[config.mk]
export PLATFORM = asap7
export DESIGN_NAME = lfsr_index_finder
export DESIGN_NICKNAME = d
export VERILOG_FILES = /design/src/rtl/lfsr_index_finder.sv
export SDC_FILE = /design/constraint.sdc
export NUM_CORES = 1
export LEC_CHECK = 0
export ABC_AREA = 0
export BUFFER_PORTS_ARGS = -buffer_cell BUFx2_ASAP7_75t_R
export CORE_MARGIN = 0.5
export CORE_UTILIZATION = 50
export CORNER = TC
export DETAILED_ROUTE_END_ITERATION = 10
export GPL_TIMING_DRIVEN = 0
export PLACE_DENSITY = 0.69
export SYNTH_ARGS = -nofsm -noshare
export SYNTH_HDL_FRONTEND = slang
export SYNTH_SLANG_ARGS = --single-unit
export TNS_END_PERCENT = 10
[constraint.sdc]
# times in ps, capacitances in fF
create_clock -name clk -period 480 [get_ports clk]
set_input_delay 48 -clock clk [delete_from_list [all_inputs] [get_ports clk]]
set_output_delay 48 -clock clk [all_outputs]
set_load 3 [all_outputs]
[src/rtl/lfsr_index_finder.sv]
// Walks the generator's x^8+x^6+x^5+x^4+1 LFSR from a seed until it reaches a target and reports the step index.
// Latency: index k found after k+1 busy cycles, worst case MAX_STEPS. Requests arriving while busy or done are dropped, not queued.
module lfsr_index_finder #(
   parameter int MAX_STEPS = 255
) (
   input  logic       clk,
   input  logic       reset_n,
   input  logic       start,
   input  logic [7:0] sw_in,
   input  logic [7:0] target,
   output logic [7:0] seq_num,
   output logic       found,
   output logic       busy,
   output logic       done
);

   typedef enum logic [1:0] {
      IDLE   = 2'd0,
      SEARCH = 2'd1,
      DONE   = 2'd2
   } state_t;

   localparam logic [7:0] LAST_CNT  = 8'(MAX_STEPS - 1);
   localparam logic [7:0] NOT_FOUND = 8'hFF;

   state_t     state_q, state_d;
   logic [7:0] lfsr_q, lfsr_d;
   logic [7:0] tgt_q, tgt_d;
   logic [7:0] count_q, count_d;
   logic [7:0] seq_num_q, seq_num_d;
   logic       found_q, found_d;
   logic       busy_q, busy_d;
   logic       done_q, done_d;

   function automatic logic [7:0] lfsr_next(input logic [7:0] s);
      return {s[6:0], s[7] ^ s[5] ^ s[4] ^ s[3]};
   endfunction

   always_comb begin
      state_d   = state_q;
      lfsr_d    = lfsr_q;
      tgt_d     = tgt_q;
      count_d   = count_q;
      seq_num_d = seq_num_q;
      found_d   = found_q;
      busy_d    = busy_q;
      done_d    = 1'b0;

      unique case (state_q)
         IDLE: begin
            if (start) begin
               lfsr_d  = sw_in;
               tgt_d   = target;
               count_d = 8'h00;
               busy_d  = 1'b1;
               found_d = 1'b0;
               state_d = SEARCH;
            end
         end
         SEARCH: begin
            // Match beats the zero-lockup abort so seed 0 / target 0 reports index 0.
            if (lfsr_q == tgt_q) begin
               seq_num_d = count_q;
               found_d   = 1'b1;
               busy_d    = 1'b0;
               done_d    = 1'b1;
               state_d   = DONE;
            end else if (lfsr_q == 8'h00 || count_q == LAST_CNT) begin
               seq_num_d = NOT_FOUND;
               found_d   = 1'b0;
               busy_d    = 1'b0;
               done_d    = 1'b1;
               state_d   = DONE;
            end else begin
               lfsr_d  = lfsr_next(lfsr_q);
               count_d = count_q + 8'd1;
            end
         end
         DONE: begin
            state_d = IDLE;
         end
         default: begin
            state_d = IDLE;
         end
      endcase
   end

   always_ff @(posedge clk or negedge reset_n) begin
      if (!reset_n) begin
         state_q   <= IDLE;
         lfsr_q    <= 8'h00;
         tgt_q     <= 8'h00;
         count_q   <= 8'h00;
         seq_num_q <= 8'h00;
         found_q   <= 1'b0;
         busy_q    <= 1'b0;
         done_q    <= 1'b0;
      end else begin
         state_q   <= state_d;
         lfsr_q    <= lfsr_d;
         tgt_q     <= tgt_d;
         count_q   <= count_d;
         seq_num_q <= seq_num_d;
         found_q   <= found_d;
         busy_q    <= busy_d;
         done_q    <= done_d;
      end
   end

   assign seq_num = seq_num_q;
   assign found   = found_q;
   assign busy    = busy_q;
   assign done    = done_q;

endmodule

==> run summary, run 1 <==
Register bit total from synthesis: 37. Once layout is complete, the cells apart from fillers number 326. The final route contains 2059 vias. Using the TritonRoute via totals, the vias-per-cell ratio works out to 6.316.

In the post-synthesis netlist, the biggest area contributors are DFFASRHQNx1_ASAP7_75t_R 47%, NOR2x1_ASAP7_75t_R 5.0%, XOR2x2_ASAP7_75t_R 4.8%. For the final database, setup skew stands at 5.357 ps. The sum of overflow across all layers after global routing was 0. The netlist area before placement came out at 29.98 um^2.

The share of layout cells above drive strength 1 works out to 0.2778. For this run, the detailed router's first-pass iteration total came to 3. The row count is 28.

Count of synthesis-stage warnings from yosys: 1. The number of buffers inserted by hold repair at cts is 0. The logs give 0 for the number of antenna diodes and 0 ps for the sum of negative setup slack. The clock input transition at the sequential cells of the worst setup and hold paths works out to 36 ps. Dividing total power by cell area gives a power density of 12670 mW/mm^2. The die covers 76.42 um^2.

The number of buffers added for setup after CTS is 0, and the top fanout value on the critical path is 10. The global-route total usage across every layer was 0.08885; the count of pins on the block boundary was 30. Including well taps, the total number of placed cells is 318. Deepest level of the CTS H-tree: 2. TritonCTS built the clock tree.

The run gives 1923 as the via count of the first global-routing pass. Relative to the synthesized area, the layout overhead comes to 20.82%. The number of max-cap violations is 0. In this run the most critical hold path is launched from target[5].

Initial DRC count: 28. The longest clock path from root to sink contains 2 buffers. Once detail routing completed, the nets flagged for antenna violations numbered 0.

Setup repair after global routing left no endpoint under its margin. Actual transition at the worst max-transition pin: 161.5 ps. The synthesized netlist contains 25 unique library cells. After detailed routing, the average wire length per cell comes to 1.580 um. The number of pins with negative max-slew slack in the final report was 0. In this run the critical register-to-register path is captured at lfsr_q[2]$_DFFE_PN0P_.

The run gives 0.4952 as the worst slew margin relative to its limit. The largest net degree at the start of global routing came out at 38. Once the clock tree was built, the resizer swapped 0 gates to a different size. Synthesized area divided by synthesized cell count: 0.1522 um^2. The number of nets in the layout is 288, and the width of the chip is 8.742 um. The vertical extent of the die came out at 8.742 um. Setup slack on the worst reg-to-reg path comes out at 161 ps. The portion of the post-synthesis area used by sequential elements came out at 0.4679. The cell taking the most area after synthesis is DFFASRHQNx1_ASAP7_75t_R.

The core footprint came out at 57.97 um^2. The congestion estimate from routability-driven global placement came to 0.4941. For the number of cells produced by synthesis, the log shows 197. The count of cells along the worst register-to-register path was 7. The run gives 0.5171 as the starting utilization of the core area. Worst hold-check path type: primary input to flop. The final period utilization was 0.6639; the number of buffers added by the clock tree synthesis step was 5.

Detailed placement finished with a half-perimeter wire length of 370.4 um. For the arrival time of the worst setup path, the log shows 354 ps. The tools report the master cell of the clock root buffer as BUFx2_ASAP7_75t_R.

The worst hold path was traced through 2 stages. The critical path is of the flop to flop type. In this run the static leakage power is 25.00 nW.

Wire length of the first global-routing pass: 856 um. The clock net in this run drives a total of 37 sinks. The required time reported for the critical path endpoint was 515 ps; the area share of the largest cell type after synthesis was 0.4679. Wires add up to 515 um. Subtracting the final worst setup slack from the clock period gives 318.7 ps. The worst setup path is launched from a flop.

The clock reaches the later pin of the worst-skew pair after 53 ps. The worst hold path terminates at tgt_q[5]$_DFFE_PN0P_. For the final hold violation count, the log shows 0. The run finished with clean final reports. The worst-case IR drop observed on VDD is 2.551 mV.

The worst setup path is captured at a flop. Setup violations remaining at the end of the flow were counted as 0. The count of input and output buffers came out at 29. For the number of DRC violations after detailed routing, the log shows 0.

The worst register-to-register path begins at count_q[2]$_DFFE_PN0P_. Static timing analysis puts the maximum clock frequency at 3138 MHz.
[where the power goes]
| group | switching, mW | leakage [nW] | total [mW] | internal, mW |
|---|---|---|---|---|
| combinational | 0.0942 | 17.7 | 0.215 | 0.121 |
| clock | 0.0303 | 1.13 | 0.0635 | 0.0332 |
| sequential | 0.0413 | 6.18 | 0.181 | 0.139 |
[worst max-delay path by stage]
stage,startpoint,end,slack [ps],cells after the start
after global routing,count_q[1]$_DFFE_PN0P_,lfsr_q[4]$_DFFE_PN0P_,156,7
after global placement,count_q[2]$_DFFE_PN0P_,lfsr_q[5]$_DFFE_PN0P_,162,7
after CTS,count_q[2]$_DFFE_PN0P_,lfsr_q[2]$_DFFE_PN0P_,162,7
after floorplan,count_q[3]$_DFFE_PN0P_,lfsr_q[5]$_DFFE_PN0P_,178,7
after detailed placement,count_q[2]$_DFFE_PN0P_,lfsr_q[4]$_DFFE_PN0P_,161,7
final,count_q[2]$_DFFE_PN0P_,lfsr_q[2]$_DFFE_PN0P_,161,7
[cell usage in the layout (no fill, tap or decap), types with 8 or more instances in the layout]
cell type                instances
OR3x1_ASAP7_75t_R               16
NOR2x1_ASAP7_75t_R              17
TIEHIx1_ASAP7_75t_R             37
AO32x1_ASAP7_75t_R               8
DFFASRHQNx1_ASAP7_75t_R         37
INVx1_ASAP7_75t_R               23
AOI22x1_ASAP7_75t_R              8
AO21x1_ASAP7_75t_R              12
BUFx2_ASAP7_75t_R               42
XOR2x2_ASAP7_75t_R               9
AOI21x1_ASAP7_75t_R              8
[flip-flops by register name (all words and copies together) (netlist names)]
name     flops
state_q      2
busy         1
seq_num      8
lfsr_q       8
tgt_q        8
found        1
done         1
count_q      8
[metal layers]
layer	vias to the layer above	GRT usage	wire length [um]
M7	-	0	0
M6	0	0	0
M5	0	0.02302	11
M4	18	0.02367	40
M3	117	0.1891	269
M2	1145	0.1973	194
M1	779	-	-
[critical path: stages (launching register included)]
cell and delay [ps]:
DFFASRHQNx1_ASAP7_75t_R 66, BUFx6f_ASAP7_75t_R 26, OR4x1_ASAP7_75t_R 38, OR4x1_ASAP7_75t_R 42, OA211x2_ASAP7_75t_R 49, BUFx6f_ASAP7_75t_R 29, AO32x1_ASAP7_75t_R 36, AOI21x1_ASAP7_75t_R 13
[cells in the mapped netlist, drive strengths merged]
| library cell | instances |
|---|---|
| NOR3 | 6 |
| NAND2 | 6 |
| AND4 | 7 |
| AOI21 | 8 |
| BUF | 15 |
| OR3 | 16 |
| AO32 | 8 |
| XNOR2 | 3 |
| OR4 | 6 |
| OAI21 | 1 |
| DFFASRHQN | 37 |
| XOR2 | 9 |
| AOI22 | 8 |
| AO211 | 1 |
| INV | 23 |
| OA21 | 1 |
| AND3 | 3 |
| AO21 | 14 |
| NOR2 | 17 |
| OA211 | 2 |
| OR2 | 2 |
| TIEHI | 1 |
| AND2 | 3 |
[stage by stage]
| step | hold WS (ps) | util | power, mW | cell area (um^2) | setup slack, ps |
|---|---|---|---|---|---|
| final | 8.348 | 0.6247 | 0.4590 | 36.22 | 161.3 |
| after global routing | 4.044 | 0.6247 | 0.4752 | 36.22 | 155.6 |
| after CTS | 8.250 | 0.6247 | 0.4600 | 36.22 | 162.0 |
| after detailed placement | 57.37 | 0.6089 | 0.3992 | 35.30 | 161.5 |
| after global placement | 56.81 | 0.6089 | 0.3964 | 35.30 | 162.5 |
| after floorplan | 26.84 | - | 0.3653 | 31.55 | 178.1 |
[cell families (layout without fill, tap and decap cells)]
| group | Yosys count | count (layout) | synth area share |
|---|---|---|---|
| AO/OA/AOI/OAI | 43 | 43 | 0.1659 |
| flip-flops | 37 | 37 | 0.4679 |
| AND/OR/NAND/NOR | 66 | 66 | 0.2135 |
| XOR/XNOR | 12 | 12 | 0.06420 |
| buffers and inverters | 38 | 75 | 0.08706 |
| other | 1 | 37 | 0.001459 |
[final cells by class]
class,count,area [um^2]
fill,331,21.75
sequential,37,14.03
multi-input combinational,121,13.30
timing repair buffer,29,2.114
tap,56,1.633
tie,37,1.618
buffer,15,1.604
inverter,23,1.006
clock buffer,8,0.9185
No activity file was read; power rests on OpenSTA's default activity.
==> run 2, diff against run 1 <==
--- a/config.mk
+++ b/config.mk
@@ -12,7 +12,7 @@
 export CORNER = TC
 export DETAILED_ROUTE_END_ITERATION = 10
 export GPL_TIMING_DRIVEN = 0
-export PLACE_DENSITY = 0.69
+export PLACE_DENSITY = 0.72
 export SYNTH_ARGS = -nofsm -noshare
 export SYNTH_HDL_FRONTEND = slang
 export SYNTH_SLANG_ARGS = --single-unit
==> constraint.sdc (replaced) <==
# times in ps, capacitances in fF
create_clock -name clk -period 270 [get_ports clk]
set_input_delay 27 -clock clk [delete_from_list [all_inputs] [get_ports clk]]
set_output_delay 27 -clock clk [all_outputs]
set_load 3 [all_outputs]
==> run 2 against run 1 <==
Effect of this change:
- the run now ends with negative setup slack unresolved
- final cell count grew 5.5%
- sequential power grew 77%
- worst setup slack lost 200 ps
- clock power grew 34%
- critical path depth is the same
- register-to-register slack lost 200 ps
- total power grew 77%
- via count grew 1.4%
- fmax grew 2.4%
- sequential cell count is the same
- die area is the same
- highest routed layer unchanged
==> run summary, run 2 (synthesis gave the netlist of run 1 again) <==
The run finished, with violations left. The checks that failed: negative setup slack. The clock input transition at the sequential cells of the worst setup and hold paths works out to 32 ps.

The worst path needs 311.2 ps of the cycle, external delays included. The growth of design area from synthesis to finish was 25.59%; the initial DRC count was 30. The global routing M3 resource utilization is 0.1887, and the sum of M3 wire segment lengths after detailed routing is 270 um.

The largest incremental delay on the critical path was 65 ps; the worst path buffer plus inverter count was 2. Setup repair after global routing could not meet its margin everywhere. The finished layout cell area was 37.65 um^2. Data on the critical path is required at its endpoint by 303 ps. The run gives 0.4885 as the worst slew margin relative to its limit. For the final core utilization, the log shows 0.6494. Static timing analysis puts the maximum clock frequency at 3214 MHz.

The signal on the critical path passes through BUFx6f -> OR4x1 -> OR4x1 -> OA211x2 -> BUFx6f -> AO32x1 -> AOI21x1. The top cell types in the final layout, fill and taps aside, are 51 x BUFx2_ASAP7_75t_R, 37 x DFFASRHQNx1_ASAP7_75t_R, 37 x TIEHIx1_ASAP7_75t_R. The tool flagged a number of max-cap violations equal to 0. The run gives 0.4993 as the final RePlAce weighted congestion. The via total after detailed routing is 2088. The number of antenna diodes was 0. Between clock sinks in the finished design, the worst skew comes to 4.995 ps. In this run the critical register-to-register path is launched from count_q[2]$_DFFE_PN0P_. The post-placement setup slack came out at -48.79 ps.

The run gives 30 as the count of pins on the block boundary. Registers take 14.03 um^2. Kind of end point of the critical path: a flop.

Entering global routing, the biggest net connects 38 pins. Along the worst path, the maximum fanout reaches 9. The global-route total usage across every layer is 0.09007, and the share of layout cells above drive strength 1 is 0.3264. The final critical-path setup slack came out at -41.16 ps. The ratio of routed vias to standard cells works out to 6.070. The wire length of the first global-routing pass was 868 um; the final period utilization was 1.152. The die is 8.742 um tall. Across the VDD grid, the largest voltage drop is 4.011 mV. The net count of the finished layout is 307. After floorplanning, the core was divided into 28 placement rows. The logs give 190 um for the M2 wire length and 76.42 um^2 for the full die area. For the worst setup path, the data arrival time is 344 ps. The slowest stage of the critical path belongs to the cell DFFASRHQNx1_ASAP7_75t_R. Summed over all nets, wire length on M4 after detailed routing comes to 38 um. The insertion delay to the later sink of the worst-skew pair was 52 ps. The remaining antenna violation count after routing is 0. After detailed routing, the average wire length per cell comes to 1.497 um. From left edge to right edge, the die measures 8.742 um.

The tightest min-delay check is of the primary input to async pin type. In this run the cell area measured after placement is 35.30 um^2. Buffers inserted during clock tree synthesis total 5. For the pin with the worst max-slew slack, the measured transition is 163.7 ps. Clock tree synthesis selected as its root buffer the cell BUFx2_ASAP7_75t_R. The most crowded layer after global routing was M2.

The maximum number of buffers from clock root to sink is 2. The tree built by TritonCTS fans out to 37 sinks. After detailed routing, the total wire length is 515 um. In this run the worst setup path begins at count_q[2]$_DFFE_PN0P_. The total overflow left after global routing is 0. The kind of critical path is flop to flop.

The area used by multi-input combinational logic was 13.30 um^2; the post-route worst hold slack was 1.164 ps. The tools report the via count of the first global-routing pass as 1922. The filler cell count in the final layout was 293; the power per cell area was 21560 mW/mm^2.

For this design the static power due to leakage is 27.45 nW. The tools report the first-pass iteration count of the detailed router as 2. After floorplanning, the core was sized to cover 57.97 um^2. After detailed routing, the number of remaining DRC violations is 0.

Cell family with the largest share of critical-path delay: compound AO/OA/AOI/OAI gates. The deepest level of the CTS H-tree is 2. TritonCTS built the clock tree. The wire-length estimate of the detail-placed layout is 352.5 um. The library cell used most frequently in the layout, excluding fill and tap cells, is BUFx2_ASAP7_75t_R.

Summing internal, switching and leakage power gives 0.8118 mW. The run gives 0.02743 as the M4 track utilization from global routing. Setup violations remaining at the end of the flow were counted as 28. The kind of start point of the critical path was a flop. The count of input and output buffers was 29; the final hold violation count was 0. The run gives 0.1966 as the M2 usage in global routing.

The run gives 0 as the number of pins with negative max-slew slack in the final report. The starting utilization of the core area came out at 0.5171.
## run 2: cell count changes in the layout (fill, tap and decap cells not counted)
cell                delta
BUFx2_ASAP7_75t_R      +9
BUFx3_ASAP7_75t_R      +8
BUFx6f_ASAP7_75t_R     +3
BUFx10_ASAP7_75t_R     -1
BUFx8_ASAP7_75t_R      -1
INVx1_ASAP7_75t_R      -1
INVx2_ASAP7_75t_R      +1
## run 2: cell type report
cell class	instances	area share
multi-input combinational	121	0.3532
sequential	37	0.3726
timing repair buffer	48	0.1019
buffer	15	0.04260
tap	56	0.04338
inverter	23	0.02711
clock buffer	7	0.01627
tie	37	0.04299
## run 2: where the power goes
group          leakage [nW]  total, mW  switching [mW]  internal [mW]
Sequential             6.18      0.321          0.0733          0.248
Combinational          20.6      0.406           0.173          0.233
Clock                 0.648     0.0848          0.0499         0.0349
## run 2: routing by layer
layer  part of all wire  up-vias
M1                    -      816
M2                 0.37     1134
M3                 0.52      121
M4                0.074       17
M5                0.031        0
M6                    0        0
M7                    0        -
## run 2: worst reg2reg max path, stage by stage (launching register included)
cell and delay (ps):
DFFASRHQNx1_ASAP7_75t_R 65, BUFx6f_ASAP7_75t_R 23, OR4x1_ASAP7_75t_R 38, OR4x1_ASAP7_75t_R 42
OA211x2_ASAP7_75t_R 49, BUFx6f_ASAP7_75t_R 28, AO32x1_ASAP7_75t_R 34, AOI21x1_ASAP7_75t_R 13
## run 2: worst paths after layout
path / to / slack (ps) / cells after the start
setup / recovery: lfsr_q[5]$_DFFE_PN0P_ / -41 / 7
hold / removal: lfsr_q[5]$_DFFE_PN0P_ / 1 / 1
setup reg to reg: lfsr_q[5]$_DFFE_PN0P_ / -41 / 7
hold reg to reg: seq_num[7]$_DFFE_PN0P_ / 56 / 1
max in group asynchronous: busy$_DFFE_PN0P_ / 234 / 1
min in group clk: tgt_q[7]$_DFFE_PN0P_ / 6 / 3
## run 2: metrics by stage
step / cells / TNS [ps]
6_report: 344 / -967.1
5_1_grt: 344 / -1156
4_1_cts: 339 / -1072
3_5_place_dp: 318 / -1043
3_3_place_gp: 318 / -1005
2_1_floorplan: 233 / -614.1
## run 2: what timing repair did
item | 4_1_cts | 5_1_grt
resized for setup | 4 | 0
setup buffers | 5 | 5
pin swaps | 10 | 9
hold buffers | 8 | 0
cloned | 1 | 0
hold endpoints to repair | 8 | 0
endpoints found under the setup margin | 28 | 29
==> run 3, diff against run 2 <==
--- a/config.mk
+++ b/config.mk
@@ -7,12 +7,11 @@
 export LEC_CHECK = 0
 export ABC_AREA = 0
 export BUFFER_PORTS_ARGS = -buffer_cell BUFx2_ASAP7_75t_R
-export CORE_MARGIN = 0.5
 export CORE_UTILIZATION = 50
 export CORNER = TC
 export DETAILED_ROUTE_END_ITERATION = 10
 export GPL_TIMING_DRIVEN = 0
-export PLACE_DENSITY = 0.72
+export PLACE_DENSITY = 0.69
 export SYNTH_ARGS = -nofsm -noshare
 export SYNTH_HDL_FRONTEND = slang
 export SYNTH_SLANG_ARGS = --single-unit
==> constraint.sdc (replaced) <==
# times in ps, capacitances in fF
create_clock -name clk -period 290 [get_ports clk]
set_input_delay 29 -clock clk [delete_from_list [all_inputs] [get_ports clk]]
set_output_delay 29 -clock clk [all_outputs]
set_load 5 [all_outputs]
==> run 3 against run 2 <==
Effect of this change:
- combinational power about the same
- non-clock buffer count up 4
- the run ends with negative hold slack, negative setup slack unresolved
- worst hold slack got worse by 5.1 ps
- wire length rose by 6.2%
- count of clock-buffer cells in the layout up 1
- clock power grew 24%
- first-iteration DRC count fell by 30%
- largest power group unchanged
- sequential share of layout area down 0.33 points
- clock skew rose by 0.38 ps
- worst setup slack improved by 26 ps
- highest routed layer unchanged
==> run summary, run 3 (synthesis gave the netlist of run 1 again) <==
The starting utilization of the core area is 0.5171, and the sum of overflow across all layers after global routing is 0. STA classifies the critical path endpoint as a flop. The detail route stage leaves a number of antenna-violating nets equal to 0.

For the pin with the worst max-slew slack, the measured transition is 165.7 ps. The worst path buffer plus inverter count was 1. Setup repair after global routing could not meet its margin everywhere. The cell family contributing the most delay on the critical path is simple AND/OR/NAND/NOR gates. Number of max-cap violations: 0.

The logs give 0.07317 for the global-route total usage across every layer and 0 for the number of antenna diodes. The final period utilization works out to 1.051. The power per cell area was 21080 mW/mm^2. The final wirelength was 547 um; the number of pins with negative max-slew slack in the final report was 0. The arrival time of the worst setup path was 337 ps. The number of setup violations in the final report was 25; the estimated wirelength of the detail-placed design was 373.8 um.

After detailed routing, the number of remaining DRC violations is 0. The final core utilization was 0.6552; the detail-routed net length per standard cell was 1.567 um. The worst setup path is of the flop to flop kind.

The logs give 38 for the largest net degree at the start of global routing and 0.4974 for the final RePlAce weighted congestion. The tools report the wire length of the first global-routing pass as 902 um. In this design, the stage delay of the slowest critical-path cell is 81 ps.

The via count of the first global-routing pass is 1970. For this design the static power due to leakage is 27.54 nW. For the deepest level of the CTS H-tree, the log shows 2. The slowest stage of the critical path belongs to the cell DFFASRHQNx1_ASAP7_75t_R. Dividing the detail-routed via count by the number of cells gives 6.026. The floorplan has 28 rows.

The top cell types in the final layout, fill and taps aside, are 52 x BUFx2_ASAP7_75t_R, 37 x DFFASRHQNx1_ASAP7_75t_R, 37 x TIEHIx1_ASAP7_75t_R. The run gives 0.8008 mW as the total power. In this run the worst hold path is classified as primary input to async pin. The floorplan step set the die height to 9.742 um. Between clock sinks in the finished design, the worst skew comes to 5.378 ps. The required time reported for the critical path endpoint is 322 ps. The run gives 57.97 um^2 as the core footprint. Of all nets on the critical path, the largest fanout is 7.

The worst setup path is launched from a flop. The tree is rooted in a BUFx2_ASAP7_75t_R. The insertion delay to the later sink of the worst-skew pair was 53 ps; the count of non-filler cells in the finished layout was 349. The growth of design area from synthesis to finish came out at 26.70%.

The run gives -15 ps as the reg2reg setup slack. The checks that failed: negative hold slack, negative setup slack. After clock tree synthesis, the clock-pin slew on the worst setup and hold paths is 36 ps. The count of input and output buffers is 29, and the final critical-path setup slack is -14.81 ps. Cell type with the highest occurrence count on the critical path: OR2x2_ASAP7_75t_R.

The die covers 94.91 um^2. The clock period minus worst slack was 304.8 ps; the post-route worst hold slack was -3.927 ps. The share of layout cells above drive strength 1 works out to 0.3379.

The count of pins on the block boundary came out at 30. Leading cell type in the layout, fill and taps excluded: BUFx2_ASAP7_75t_R. The signal on the critical path passes through OR2x2 -> OR4x1 -> OA211x2 -> OR2x2 -> BUFx6f -> AOI22x1. Counting along the longest clock path gives a buffer depth of 2. IR analysis of the VDD net gives a maximum drop of 4.665 mV. The worst slew margin relative to its limit came out at 0.4822. The run finished, with violations left.

TritonCTS built the clock tree. The final route contains 2103 vias. The pre-antenna-repair detailed-routing pass consisted of 3 iterations. The clock sink count was 37; the total instance count after detailed placement was 318.

The net count of the finished layout is 311. The logs give 3281 MHz for the maximum clock frequency and 6 for the final hold violation count. Measured along the x axis, the die boundary spans 9.742 um. For this block, the initial DRC count from the detailed router was 21. In this run, CTS created clock tree buffers numbering 5.
[run 3: cell count changes in the layout (fill, tap and decap cells not counted)]
cell,before,now
BUFx2_ASAP7_75t_R,51,52
BUFx10_ASAP7_75t_R,0,1
BUFx6f_ASAP7_75t_R,10,5
BUFx8_ASAP7_75t_R,1,2
BUFx3_ASAP7_75t_R,8,15
[run 3: worst paths after layout]
| path | start | to | depth (start not counted) |
|---|---|---|---|
| worst max-delay path | count_q[5]$_DFFE_PN0P_ | seq_num[3]$_DFFE_PN0P_ | 6 |
| worst min-delay path | reset_n | state_q[1]$_DFFE_PN0P_ | 1 |
| worst max register to register | count_q[5]$_DFFE_PN0P_ | seq_num[3]$_DFFE_PN0P_ | 6 |
| worst min register to register | seq_num[4]$_DFFE_PN0P_ | seq_num[4]$_DFFE_PN0P_ | 1 |
| max in group asynchronous | reset_n | count_q[7]$_DFFE_PN0P_ | 1 |
| min in group clk | target[0] | tgt_q[0]$_DFFE_PN0P_ | 3 |
[run 3: power by group]
group	total, mW	switching, mW	internal [mW]
Combinational	0.404	0.184	0.221
Sequential	0.292	0.0612	0.231
Clock	0.105	0.0497	0.0549
Total	0.801	0.295	0.506
[run 3: layout make-up]
cell class / instances / area (um^2)
buffer: 12 / 1.166
sequential: 37 / 14.03
tap: 56 / 1.633
timing repair buffer: 55 / 4.301
inverter: 23 / 1.021
fill: 328 / 19.99
multi-input combinational: 121 / 13.30
clock buffer: 8 / 0.9185
tie: 37 / 1.618
[run 3: layer usage]
| layer | track usage | vias up | wire length, um |
|---|---|---|---|
| M1 | - | 825 | - |
| M2 | 0.1510 | 1155 | 205 |
| M3 | 0.1563 | 105 | 284 |
| M4 | 0.02741 | 18 | 43 |
| M5 | 0.01979 | 0 | 14 |
| M6 | 0 | 0 | 0 |
| M7 | 0 | - | 0 |
[run 3: timing repair]
item	in CTS	in global routing
endpoints found under the hold margin	8	0
pin swaps	14	7
cloned	3	0
setup buffers	3	12
hold buffers	8	0
gates resized for setup	4	0
endpoints found under the setup margin	27	27
[run 3: per-stage QoR]
| step | cell area, um^2 | worst slack (ps) | setup TNS (ps) |
|---|---|---|---|
| after CTS | 37.37 | -25.04 | -508.0 |
| after global routing | 37.98 | -22.69 | -425.8 |
| final | 37.98 | -14.81 | -263.0 |
| after global placement | 35.30 | -26.32 | -454.8 |
| after floorplan | 31.55 | -11.72 | -149.1 |
| after detailed placement | 35.30 | -31.31 | -554.4 |
